===== src/rtl/snake_step_controller_if.sv =====
// Control/status bundle between the game logic and the snake step controller.
// Latency: none (wires only).
// Backpressure: none; buttons are single-cycle pulses and step/wrap are single-cycle pulses.
interface snake_step_controller_if #(
    parameter int TICK_W = 24
);
    logic              run;
    logic [TICK_W-1:0] tick_period;
    logic [4:0]        max_x;
    logic [4:0]        max_y;
    logic              btn_up;
    logic              btn_down;
    logic              btn_left;
    logic              btn_right;
    logic [4:0]        head_x;
    logic [4:0]        head_y;
    logic [1:0]        dir;
    logic              step;
    logic              wrap;

    // Game/testbench side: drives controls and buttons, observes the head.
    modport master (
        output run, tick_period, max_x, max_y,
        output btn_up, btn_down, btn_left, btn_right,
        input  head_x, head_y, dir, step, wrap
    );

    // Controller side.
    modport slave (
        input  run, tick_period, max_x, max_y,
        input  btn_up, btn_down, btn_left, btn_right,
        output head_x, head_y, dir, step, wrap
    );
endinterface


===== src/rtl/snake_step_controller.sv =====
// Game-tick divider, direction arbiter and wrapping 5-bit head position for the snake.
// Latency: step pulses every max(tick_period,1)+1 cycles while run is high; head/dir visible the cycle after step.
// Backpressure: none; run low pauses and restarts the period. Optional reverse blocking: SNAKE_REVERSE_BLOCK_EN.
module snake_step_controller #(
    parameter int TICK_W = 24
) (
    input  logic                  clock_i,
    input  logic                  reset_i,
    snake_step_controller_if.slave bus
);

    typedef enum logic [1:0] {
        S_IDLE = 2'd0,
        S_RUN  = 2'd1,
        S_STEP = 2'd2
    } state_t;

    localparam logic [1:0] DIR_UP    = 2'b00;
    localparam logic [1:0] DIR_DOWN  = 2'b01;
    localparam logic [1:0] DIR_LEFT  = 2'b10;
    localparam logic [1:0] DIR_RIGHT = 2'b11;

    typedef struct packed {
        logic [4:0] x;
        logic [4:0] y;
        logic       wrap;
    } move_t;

    // One cell of movement in direction d with wrap against the per-axis maximum.
    // A coordinate already beyond its maximum is treated as out of range and wraps.
    function automatic move_t do_move(input logic [1:0] d,
                                      input logic [4:0] x,
                                      input logic [4:0] y,
                                      input logic [4:0] mx,
                                      input logic [4:0] my);
        move_t m;
        m.x    = x;
        m.y    = y;
        m.wrap = 1'b0;
        case (d)
            DIR_UP: begin
                if (y == 5'd0 || y > my) begin
                    m.y    = my;
                    m.wrap = 1'b1;
                end else begin
                    m.y = y - 5'd1;
                end
            end
            DIR_DOWN: begin
                if (y >= my) begin
                    m.y    = 5'd0;
                    m.wrap = 1'b1;
                end else begin
                    m.y = y + 5'd1;
                end
            end
            DIR_LEFT: begin
                if (x == 5'd0 || x > mx) begin
                    m.x    = mx;
                    m.wrap = 1'b1;
                end else begin
                    m.x = x - 5'd1;
                end
            end
            default: begin
                if (x >= mx) begin
                    m.x    = 5'd0;
                    m.wrap = 1'b1;
                end else begin
                    m.x = x + 5'd1;
                end
            end
        endcase
        return m;
    endfunction

    state_t            state_q;
    logic [TICK_W-1:0] div_q;
    logic [4:0]        head_x_q;
    logic [4:0]        head_y_q;
    logic [1:0]        dir_q;
    logic [1:0]        pend_q;
    logic [1:0]        pend_d;
    logic              step_q;
    logic              wrap_q;
    // Move staged on entry to STEP and committed as it ends, so wrap and the
    // committed head always describe the same move.
    logic [4:0]        nxt_x_q;
    logic [4:0]        nxt_y_q;
    logic [1:0]        nxt_dir_q;

    logic [TICK_W-1:0] period_m1;
    logic              req_vld;
    logic [1:0]        req_dir;
    logic              req_ok;
    move_t             mv_entry;

    // Terminal divider count; a period of zero behaves as one.
    always_comb begin
        period_m1 = '0;
        if (bus.tick_period != '0) begin
            period_m1 = bus.tick_period - TICK_W'(1);
        end
    end

    // Fixed-priority pick among same-cycle buttons, then optional reversal filter.
    always_comb begin
        req_vld = bus.btn_up | bus.btn_down | bus.btn_left | bus.btn_right;
        req_dir = DIR_RIGHT;
        if (bus.btn_up) begin
            req_dir = DIR_UP;
        end else if (bus.btn_down) begin
            req_dir = DIR_DOWN;
        end else if (bus.btn_left) begin
            req_dir = DIR_LEFT;
        end
`ifdef SNAKE_REVERSE_BLOCK_EN
        // Opposite pairs differ only in bit 0; checked against the committed dir.
        req_ok = req_vld && ((req_dir ^ dir_q) != 2'b01);
`else
        req_ok = req_vld;
`endif
        pend_d = req_ok ? req_dir : pend_q;
    end

    // Move that the upcoming step will perform, using the freshest pending direction.
    always_comb begin
        mv_entry = do_move(pend_d, head_x_q, head_y_q, bus.max_x, bus.max_y);
    end

    // Tick FSM with registered step/wrap, head, direction and pending request.
    always_ff @(posedge clock_i) begin
        if (reset_i) begin
            state_q   <= S_IDLE;
            div_q     <= '0;
            head_x_q  <= 5'd0;
            head_y_q  <= 5'd0;
            dir_q     <= DIR_RIGHT;
            pend_q    <= DIR_RIGHT;
            step_q    <= 1'b0;
            wrap_q    <= 1'b0;
            nxt_x_q   <= 5'd0;
            nxt_y_q   <= 5'd0;
            nxt_dir_q <= DIR_RIGHT;
        end else begin
            pend_q <= pend_d;
            step_q <= 1'b0;
            wrap_q <= 1'b0;
            case (state_q)
                S_IDLE: begin
                    div_q <= '0;
                    if (bus.run) begin
                        state_q <= S_RUN;
                    end
                end
                S_RUN: begin
                    if (!bus.run) begin
                        state_q <= S_IDLE;
                        div_q   <= '0;
                    end else if (div_q >= period_m1) begin
                        // >= so a period lowered below the current count still fires.
                        state_q   <= S_STEP;
                        div_q     <= '0;
                        step_q    <= 1'b1;
                        wrap_q    <= mv_entry.wrap;
                        nxt_x_q   <= mv_entry.x;
                        nxt_y_q   <= mv_entry.y;
                        nxt_dir_q <= pend_d;
                    end else begin
                        div_q <= div_q + TICK_W'(1);
                    end
                end
                S_STEP: begin
                    head_x_q <= nxt_x_q;
                    head_y_q <= nxt_y_q;
                    dir_q    <= nxt_dir_q;
                    state_q  <= bus.run ? S_RUN : S_IDLE;
                end
                default: begin
                    state_q <= S_IDLE;
                    div_q   <= '0;
                end
            endcase
        end
    end

    assign bus.head_x = head_x_q;
    assign bus.head_y = head_y_q;
    assign bus.dir    = dir_q;
    assign bus.step   = step_q;
    assign bus.wrap   = wrap_q;

endmodule

===== src/flat_wrapper.sv =====
// flat-port wrapper written by rule: the top's interface ports become plain ports
module snake_step_controller_flat 
#(
    parameter int TICK_W = 24
)
  (clock_i, reset_i, bus_run, bus_tick_period, bus_max_x, bus_max_y, bus_btn_up, bus_btn_down, bus_btn_left, bus_btn_right, bus_head_x, bus_head_y, bus_dir, bus_step, bus_wrap);
  snake_step_controller_if #(.TICK_W(TICK_W)) bus_i ();
  input  logic clock_i;
  input  logic reset_i;
  input wire logic [$bits(bus_i.run)-1:0] bus_run;
  input wire logic [$bits(bus_i.tick_period)-1:0] bus_tick_period;
  input wire logic [$bits(bus_i.max_x)-1:0] bus_max_x;
  input wire logic [$bits(bus_i.max_y)-1:0] bus_max_y;
  input wire logic [$bits(bus_i.btn_up)-1:0] bus_btn_up;
  input wire logic [$bits(bus_i.btn_down)-1:0] bus_btn_down;
  input wire logic [$bits(bus_i.btn_left)-1:0] bus_btn_left;
  input wire logic [$bits(bus_i.btn_right)-1:0] bus_btn_right;
  output wire logic [$bits(bus_i.head_x)-1:0] bus_head_x;
  output wire logic [$bits(bus_i.head_y)-1:0] bus_head_y;
  output wire logic [$bits(bus_i.dir)-1:0] bus_dir;
  output wire logic [$bits(bus_i.step)-1:0] bus_step;
  output wire logic [$bits(bus_i.wrap)-1:0] bus_wrap;
  assign bus_i.run = bus_run;
  assign bus_i.tick_period = bus_tick_period;
  assign bus_i.max_x = bus_max_x;
  assign bus_i.max_y = bus_max_y;
  assign bus_i.btn_up = bus_btn_up;
  assign bus_i.btn_down = bus_btn_down;
  assign bus_i.btn_left = bus_btn_left;
  assign bus_i.btn_right = bus_btn_right;
  assign bus_head_x = bus_i.head_x;
  assign bus_head_y = bus_i.head_y;
  assign bus_dir = bus_i.dir;
  assign bus_step = bus_i.step;
  assign bus_wrap = bus_i.wrap;
  snake_step_controller #(.TICK_W(TICK_W)) u_core (.clock_i(clock_i), .reset_i(reset_i), .bus(bus_i));
endmodule

===== config.mk =====
export PLATFORM = ihp-sg13g2
export DESIGN_NAME = snake_step_controller_flat
export DESIGN_NICKNAME = d
export VERILOG_FILES = /design/src/rtl/snake_step_controller_if.sv /design/src/rtl/snake_step_controller.sv /design/src/flat_wrapper.sv
export SDC_FILE = /design/constraint.sdc
export NUM_CORES = 1
export LEC_CHECK = 0
export BUFFER_PORTS_ARGS = -buffer_cell sg13g2_buf_2
export CAP_MARGIN = 0
export CORE_MARGIN = 20
export CORE_UTILIZATION = 50
export DETAILED_ROUTE_END_ITERATION = 8
export GPL_ROUTABILITY_DRIVEN = 0
export PLACE_DENSITY = 0.7
export SETUP_SLACK_MARGIN = 0.3
export SYNTH_ARGS = -nofsm -noshare
export SYNTH_HDL_FRONTEND = slang
export SYNTH_SLANG_ARGS = --single-unit
export TNS_END_PERCENT = 10

===== constraint.sdc =====
create_clock -name clock_i -period 3.6 [get_ports clock_i]
set_clock_uncertainty 0.1 [all_clocks]
set_input_delay 0.72 -clock clock_i [delete_from_list [all_inputs] [get_ports clock_i]]
set_output_delay 0.72 -clock clock_i [all_outputs]
set_load 0.1 [all_outputs]

==> results of run 1 <==
## kinds of logic (layout without fill, tap and decap cells)
group / Yosys count / after routing / synth area share (%)
compound gates: 170 / 170 / 19.8
buf+inv: 96 / 141 / 8.17
xor+xnor: 35 / 35 / 5.86
simple gates: 289 / 289 / 30.9
other cells: 1 / 54 / 0.0838
mux: 22 / 22 / 4.61
flops: 54 / 54 / 30.5
## how the worst max path moves through the flow
stage / startpoint / to / slack (ps)
after floorplan: bus_tick_period[4] / u_core.nxt_x_q[0]$_SDFFE_PP0P_ / 690
after global placement: bus_tick_period[2] / u_core.nxt_y_q[2]$_SDFFE_PP0P_ / 360
after detailed placement: bus_tick_period[0] / u_core.nxt_y_q[3]$_SDFFE_PP0P_ / 230
after CTS: bus_tick_period[2] / u_core.nxt_y_q[1]$_SDFFE_PP0P_ / 490
after global routing: bus_tick_period[0] / u_core.nxt_dir_q[1]$_SDFFE_PP1P_ / 320
final: bus_tick_period[12] / u_core.nxt_dir_q[1]$_SDFFE_PP1P_ / 440
## power groups by stage
stage	Sequential, mW	Clock [mW]	Combinational, mW
final	0.805	0.218	0.112
after global routing	0.803	0.248	0.125
after CTS	0.804	0.226	0.110
after detailed placement	0.816	0	0.109
after global placement	0.816	0	0.106
after floorplan	0.816	0	0.0751
## metal layers
layer   up-vias  wire length (um)  share of wire [%]  track usage (%)
Metal5        -                 0                  0                0
Metal4        0               433                2.5            0.188
Metal3       93              7680                 44             12.3
Metal2     2192              9280                 53             21.0
Metal1     2514                 -                  -                -
## worst register-to-register path, stage delays in order (launching register included)
cell	delay, ps
dfrbpq_1	260
nand2_1	130
nor3_1	200
and3_1	210
nand3_1	160
nor3_1	270
and4_1	290
and3_1	240
nand4_1	170
xnor2_1	120
a21oi_1	70
## metrics by stage
stage          instances  util (%)
5_1_grt              765      56.2
4_1_cts              765      56.2
3_3_place_gp         754      55.4
3_5_place_dp         754      55.4
2_1_floorplan        720         -
6_report             765      56.2
## cells in the final DEF, fill, tap and decap left out, drive strengths merged, types with 14 or more instances in the layout
cell type / instances
buf: 101
a21oi: 76
nand2: 55
dfrbpq: 54
tiehi: 54
o21ai: 53
nor2: 50
inv: 40
nor3: 31
nor2b: 26
xnor2: 26
nand3: 23
a221oi: 23
mux2: 22
nand2b: 18
and2: 14
## flip-flops by register name, indices dropped and copies added (netlist names)
name	cells
u_core.bus.wrap	1
u_core.state_q	2
u_core.nxt_y_q	5
u_core.bus.dir	2
u_core.bus.step	1
u_core.pend_q	2
u_core.nxt_dir_q	2
u_core.nxt_x_q	5
u_core.div_q	24
u_core.bus.head_x	5
u_core.bus.head_y	5
## layout make-up
type                    instances  area share (%)
clock buffers                   9            1.38
clock inverters                 2           0.115
inverters                      38            2.19
multi-input cells             516            56.0
flip-flops and latches         54            27.9
tie cells                      54            4.14
repair buffers                 92            8.18
==> impl_results.md, run 1 <==
- Status: finished clean
- Fin. max-slew vios: 0
- DRC Markers: 0
- Synth cell count leaders: a21oi_1 (76), dfrbpq_1 (54), nand2_1 (54)
- Post-DRT Antenna Nets: 0
- Final Instance Area: ~9500 um^2
- Tmin final: 3160 ps
- Post-synthesis sequential area ratio: between 30% and 40%
- Sequential Area: about 2600 um^2
- Post-Syn Area: 8670 um^2
- P per Cell Area: 120 nW/um^2
- HP Start: u_core.nxt_x_q[0]$_SDFFE_PP0P_
- Area share of the largest cell type after synthesis: about 31%
- Slew of the pin with the lowest slew margin: 372 ps
- Sequential Power Share: 70.9%
- Count leader, synth: a21oi_1
- Worst slew margin: 85.2%
- Syn Area/Cell: between 10 and 15 um^2
- Stages on worst setup path: 12
- Critical path's slowest cell: nor3_2
- Reg-to-reg slack, setup: 1260 ps
- H-tree depth: 3
- Seq cells post-synth: 54
- Routed len/inst: ~23 um
- Crit path top cell by count: a221oi_1
- Core area: 16800 um^2
- DRT Pass-1 Iters: 5
- Hold Path End: u_core.bus.head_x[0]$_SDFFE_PP0P_
- Cts bufs inserted: 9
- Critical Path RT: 3620 ps
- Crit end category: register
- Max clock buf depth: 2
- Overall Global Routing Usage: 8.12%
- R2R cell count: 10
- Drt first-iter violations: 261
- Remaining Overflow, GRT: 0
- Power consumption: 1.14 mW
- CP top delay family: simple AND/OR/NAND/NOR gates
- Root buf cell: buf_4
- Area leader, netlist: dfrbpq_1
- Vias in the first global route: 4813
- Setup tns final: 0 ps
- Worst hold slack: 198 ps
- Top post-synthesis cells by area: dfrbpq_1 (31%), a21oi_1 (8.0%), o21ai_1 (5.5%), mux2_1 (4.6%), nand2_1 (4.5%)
- Cell Chain, Critical Path: buf_2 > nor4_2 > nand4_1 > nor3_1 > a221oi_1 > a221oi_1 > nor4_1 > a221oi_1 > nor4_2 > nor3_2 > buf_4 > mux2_1
- Largest net degree at the start of global routing: 9
- DR vias/cell: 6.27
- First-pass GRT wire length: 28.5 mm
- Reg2reg end: u_core.div_q[23]$_SDFFE_PP0N_
- CTS tree: done
- # hold bufs at CTS: 0
- ANT cells: 0
- WHS Path Cells: 2
- Fin. Hold Viols: 0
- Reg2reg start: u_core.div_q[0]$_SDFFE_PP0N_
- Pre-CTS WS: between 200 and 250 ps
- Vias: around 4800
- Worst Path Buf+Inv: 2
- Worst hold path type: reg2reg
- Part of the cycle the worst path needs: between 80% and 90%
- FMAX: 0.317 GHz
- WL final: 17.4 mm
- Max-fanout violation count: 0
- Cell-internal power: 939 uW
- Die area: ~29000 um^2
- Critical path launch point type: input port
- Worst VDD drop: 0.00143 V
- Max Cap Violations: 0
- Tap cells: 0
- Leakage: a little under 500 nW
- Crit path arrival time: 3180 ps
- Ports: 55
- Fill count: around 1000
- Ys flop type: dfrbpq_1
- RSZ-0062 raised after global routing: false
- Setup violators final: 0
- YS warnings: 1
- # clock sinks: 54
- Fin nets: roughly 810
- PortBufs: between 50 and 60
- Synthesized instance count: about 670
- Psw: 196 uW
- Area delta synth->final: 9.23%
- DP HPWL: 14.2 mm
- Initial Util: 51.5%
- Fraction of layout instances using a drive strength above 1: 9.28%
- Post-cts repair resize count: 0
- Postcts setup bufs: 0
- Worst-path maximum fanout: 8
- CTS clock-pin slew for the worst setup and hold paths: ~50 ps
- Clock share of power: 19.2%
- Worst path max stage delay: 310 ps
- Chip height: between 150 and 200 um
- Setup WS post-layout: 444 ps
- Initial antenna violation count: 0
- Logic pwr share: 9.9%
- Footprint of the multi-input gates: 5310 um^2
- Worst-Skew Late Latency: about 240 ps
- Kind of critical path: in2reg
- Switching share of power: 17.2%
- Synth unique cells: 33
- Row cnt: 34
- Chip width: roughly 170 um
- Placed standard-cell area: just over 9000 um^2
No activity file was read; power rests on OpenSTA's default activity.
==> run 2, diff against run 1 <==
PLACE_DENSITY = 0.72   (was 0.7)
clock period = 2.76 ns   (was 3.6 ns; I/O delays follow)
==> impl_results.md, run 2 (same netlist as run 1, synthesis figures left out) <==
- Slew of the pin with the lowest slew margin: about 380 ps
- Die area: 29500 um^2
- Top sig layer: Metal4
- Initial antenna violation count: 0
- Critical Path RT: 2770 ps
- Vias: 4987
- Drt first-iter violations: 265
- Kind of critical path: in2reg
- DP HPWL: 14.5 mm
- DRT Pass-1 Iters: 5
- Tmin final: 2500 ps
- P per Cell Area: 145 nW/um^2
- Fill count: 961
- Metal4 WL: 647 um
- Setup violators final: 0
- # clock sinks: 54
- PortBufs: 54
- Worst hold slack: 187 ps
- Row cnt: 34
- Most frequent cells in the layout: buf_1 (82), a21oi_1 (74), nand2_1 (54), dfrbpq_1 (54), tiehi (54)
- Crit path arrival time: 2510 ps
- DRC Markers: 0
- ANT cells: 0
- Post-DRT Antenna Nets: 0
- Placed standard-cell area: 9710 um^2
- Status: finished clean
- FMAX: 0.401 GHz
- Overall Global Routing Usage: 8.12%
- Worst slew margin: 84.7%
- Worst-Skew Late Latency: 230 ps
- Max-fanout violation count: 0
- Post-route Metal2 wirelength: slightly below 10 mm
- DR vias/cell: between 6 and 7
- First-pass GRT wire length: 28.4 mm
- Inst Count DP: between 700 and 800
- Max clock buf depth: 2
- Cts bufs inserted: 9
- Part of the cycle the worst path needs: about nine tenths
- Initial Util: between 50% and 60%
- Tap cells: 0
- Routed len/inst: 21.6 um
- RSZ-0062 raised after global routing: true
- Worst hold path type: reg2reg
- Chip height: 172 um
- Leakage: 449 nW
- Largest net degree at the start of global routing: 9
- Worst VDD drop: 0.00348 V
- Cell Chain, Critical Path: buf_16 > or4_1 > or4_1 > buf_8 > nor4_2 > xnor2_1 > a221oi_1 > buf_1 > nor2_2 > a221oi_1 > o21ai_1 > or4_1 > buf_4 > buf_4 > a21oi_1
- Routed wl Metal3: 7.41 mm
- CTS clock-pin slew for the worst setup and hold paths: about 50 ps
- Fin. Hold Viols: 0
- Root buf cell: buf_4
- Critical path's slowest cell: or4_1
- Commonest non-fill, non-tap cell in the layout: buf_1
- # hold bufs at CTS: 0
- Finished Layout Cells: 825
- CTS tree: done
- Power consumption: 1.50 mW
- H-tree depth: 3
- Most flops, register: u_core.div_q
- Chip width: 172 um
- Max Cap Violations: 0
- WL final: 17.8 mm
- Crit end category: register
- Fraction of layout instances using a drive strength above 1: about an eighth
- Ports: 55
- Remaining Overflow, GRT: 0
- Critical path launch point type: input port
- Worst path max stage delay: 240 ps
- Area delta synth->final: 18.7%
- Crit path top cell by count: or4_1
- Worst-path maximum fanout: 6
- Number of flip-flops in the largest register: 24
- Fin nets: 866
- Core area: 16800 um^2
- Fin. max-slew vios: 0
- Vias in the first global route: 4870
- Final Instance Area: 10300 um^2
-- run 2: cell types whose count changed in the layout (fill, tap and decap cells not counted), sizes merged --
cell and change:
buf +60
-- run 2: layout make-up --
cell class / instances / area (um^2) / area share, %
clock buffer: 9 / 131 / 1.27
tie: 54 / 392 / 3.81
multi-input combinational: 516 / 5390 / 52.4
sequential: 54 / 2650 / 25.7
timing repair buffer: 152 / 1510 / 14.7
inverter: 38 / 207 / 2.01
clock inverter: 2 / 10.9 / 0.106
-- run 2: stage by stage --
| step | worst slack [ps] | TNS, ps | util [%] |
|---|---|---|---|
| CTS | 239 | 0 | 59.4 |
| global placement | -11.5 | -183 | 57.7 |
| floorplan | 111 | 0 | - |
| finish | 265 | 0 | 61.1 |
| detailed placement | -66.1 | -1040 | 57.7 |
| global route | 164 | 0 | 61.1 |
-- run 2: worst paths after layout --
| check | end | slack (ps) | startpoint | cells after the start |
|---|---|---|---|---|
| max | u_core.div_q[8]$_SDFFE_PP0N_ | 260 | bus_tick_period[6] | 15 |
| min | u_core.bus.head_y[4]$_SDFFE_PP0P_ | 190 | u_core.nxt_y_q[4]$_SDFFE_PP0P_ | 2 |
| max reg2reg | u_core.div_q[23]$_SDFFE_PP0N_ | 440 | u_core.div_q[2]$_SDFFE_PP0N_ | 10 |
| min reg2reg | u_core.bus.head_y[4]$_SDFFE_PP0P_ | 190 | u_core.nxt_y_q[4]$_SDFFE_PP0P_ | 2 |
-- run 2: what timing repair did --
item                       in CTS  in global routing
setup endpoints to repair      34                 40
pin swaps                      10                 18
setup buffers                   9                  8
gates resized for setup         7                 20
-- run 2: where the power goes --
part | internal, mW | switching (mW)
Clock | 0.122 | 0.159
Sequential | 1.05 | 0.00168
Combinational | 0.0698 | 0.0949
Total | 1.24 | 0.256
-- run 2: routing by layer --
| metal | vias to the layer above | GRT usage, % |
|---|---|---|
| Metal1 | 2634 | - |
| Metal2 | 2230 | 21.7 |
| Metal3 | 123 | 12.0 |
| Metal4 | 0 | 0 |
| Metal5 | - | 0 |
-- run 2: worst max-delay path: cells and delay by family --
family                 cells  cell delay (ps)
AND/OR/NAND/NOR            5              780
XOR/XNOR                   1              100
AO/OA/AOI/OAI              4              590
buffers and inverters      5              480
==> run 3, diff against run 2 <==
CORE_ASPECT_RATIO = 0.6   (was default)
==> impl_results.md, run 3 (same netlist as run 1, synthesis figures left out) <==
- Chip height: 142 um
- Psw: roughly 280 uW
- Commonest non-fill, non-tap cell in the layout: buf_1
- Max Cap Violations: 0
- Worst slew margin: 79.4%
- DRC Markers: 0
- First-pass GRT wire length: 30.5 mm
- Part of the cycle the worst path needs: 93.4%
- Tap cells: 0
- Tmin final: 2580 ps
- Most flops, register: u_core.div_q
- Critical Path RT: 2710 ps
- Inst Count DP: between 700 and 800
- Drt first-iter violations: 324
- CTS clock-pin slew for the worst setup and hold paths: about 30 ps
- Crit end category: register
- Metal4 WL: 448 um
- Worst-Skew Late Latency: 180 ps
- Leakage: 437 nW
- FMAX: about 0.39 GHz
- Ports: 55
- Max-fanout violation count: 0
- Overall Global Routing Usage: 8.52%
- Largest net degree at the start of global routing: 9
- PortBufs: 54
- Layout Utilization: 62.6%
- P per Cell Area: 159 nW/um^2
- RSZ-0062 raised after global routing: true
- Routed len/inst: 23.0 um
- Initial Util: 52.0%
- Area delta synth->final: 20.3%
- Max clock buf depth: 2
- Crit path arrival time: about 2500 ps
- Fin nets: 860
- Remaining Overflow, GRT: 0
- # hold bufs at CTS: 0
- DRT Pass-1 Iters: 4
- DR vias/cell: 6.09
- ANT cells: 0
- Root buf cell: buf_8
- Slew of the pin with the lowest slew margin: 517 ps
- Post-DRT Antenna Nets: 0
- Critical path launch point type: input port
- # clock sinks: 54
- Logic pwr share: 10.4%
- Status: finished clean
- Pre-CTS WS: -40.3 ps
- Switching share of power: 17.2%
- Core area: ~17000 um^2
- Worst-path maximum fanout: 7
- CTS tree: done
- Worst VDD drop: 0.00869 V
- Routed wl Metal3: 8.77 mm
- Clock share of power: 25.8%
- Worst hold path type: reg2reg
- Fraction of layout instances using a drive strength above 1: between 10% and 20%
- H-tree depth: 3
- Vias in the first global route: about 5100
- Row cnt: 26
- Setup violators final: 0
- Die area: between 20000 and 30000 um^2
- Finished Layout Cells: 819
- Number of flip-flops in the largest register: 24
- Fin. Hold Viols: 0
- Fin. max-slew vios: 0
- DP HPWL: 15.5 mm
- Post-route Metal2 wirelength: 9.64 mm
- Setup WS post-layout: 181 ps
- Kind of critical path: in2reg
- Chip width: 210 um
- Sequential Power Share: 63.8%
- WL final: 18.9 mm
- Cell-internal power: 1.37 mW
- Initial antenna violation count: 0
- Most frequent cells in the layout: buf_1 (70), a21oi_1 (62), buf_2 (57)
- Vias: 4989
- Cts bufs inserted: 9
run 3: final timing paths:
check	from	end	slack [ps]	cells after the start
setup / recovery	bus_tick_period[12]	u_core.div_q[10]$_SDFFE_PP0N_	180	16
setup reg to reg	u_core.div_q[0]$_SDFFE_PP0N_	u_core.div_q[21]$_SDFFE_PP0N_	380	10
hold / removal	u_core.nxt_y_q[3]$_SDFFE_PP0P_	u_core.bus.head_y[3]$_SDFFE_PP0P_	190	2
hold reg to reg	u_core.nxt_y_q[3]$_SDFFE_PP0P_	u_core.bus.head_y[3]$_SDFFE_PP0P_	190	2
run 3: layout make-up:
cell class	instances	area, um^2
fill	900	6230
multi-input combinational	516	5430
sequential	54	2650
timing repair buffer	146	1530
tie	54	392
clock buffer	9	212
inverter	38	207
clock inverter	2	10.9
run 3: power groups by stage:
stage,clock network (mW),registers [mW],logic (mW)
global route,0.456,1.05,0.189
CTS,0.434,1.05,0.164
floorplan,0,1.06,0.0982
detailed placement,0,1.06,0.149
global placement,0,1.06,0.144
finish,0.427,1.05,0.173
run 3: routing by layer:
metal | track usage, % | up-vias | part of all wire [%]
Metal3 | 14.2 | 117 | 46
Metal2 | 20.7 | 2251 | 51
Metal4 | 0 | 0 | 2.4
Metal1 | - | 2621 | -
Metal5 | 0 | - | 0
run 3: through the flow:
step           power [mW]  hold WS (ps)  TNS, ps  area (um^2)
2_1_floorplan        1.16           171        0         9090
3_3_place_gp         1.21           178        0         9720
3_5_place_dp         1.21           183     -337         9720
4_1_cts              1.65           192        0        10300
5_1_grt              1.70           212        0        10400
6_report             1.65           193        0        10400
run 3: critical path: stages:
cell and delay (ps):
buf_2 90, nor4_2 180, buf_1 110, nand4_1 160, buf_1 120, or3_2 240, buf_1 100, a21oi_2 70
nor4_1 60, a221oi_1 170, buf_2 130, o21ai_1 70, or4_1 210, buf_8 110, buf_1 80, a21oi_1 70
run 3: what timing repair did:
action	4_1_cts	5_1_grt
setup buffers	10	5
endpoints found under the setup margin	37	40
resized for setup	26	13
pin swaps	12	15
gates cloned	0	0
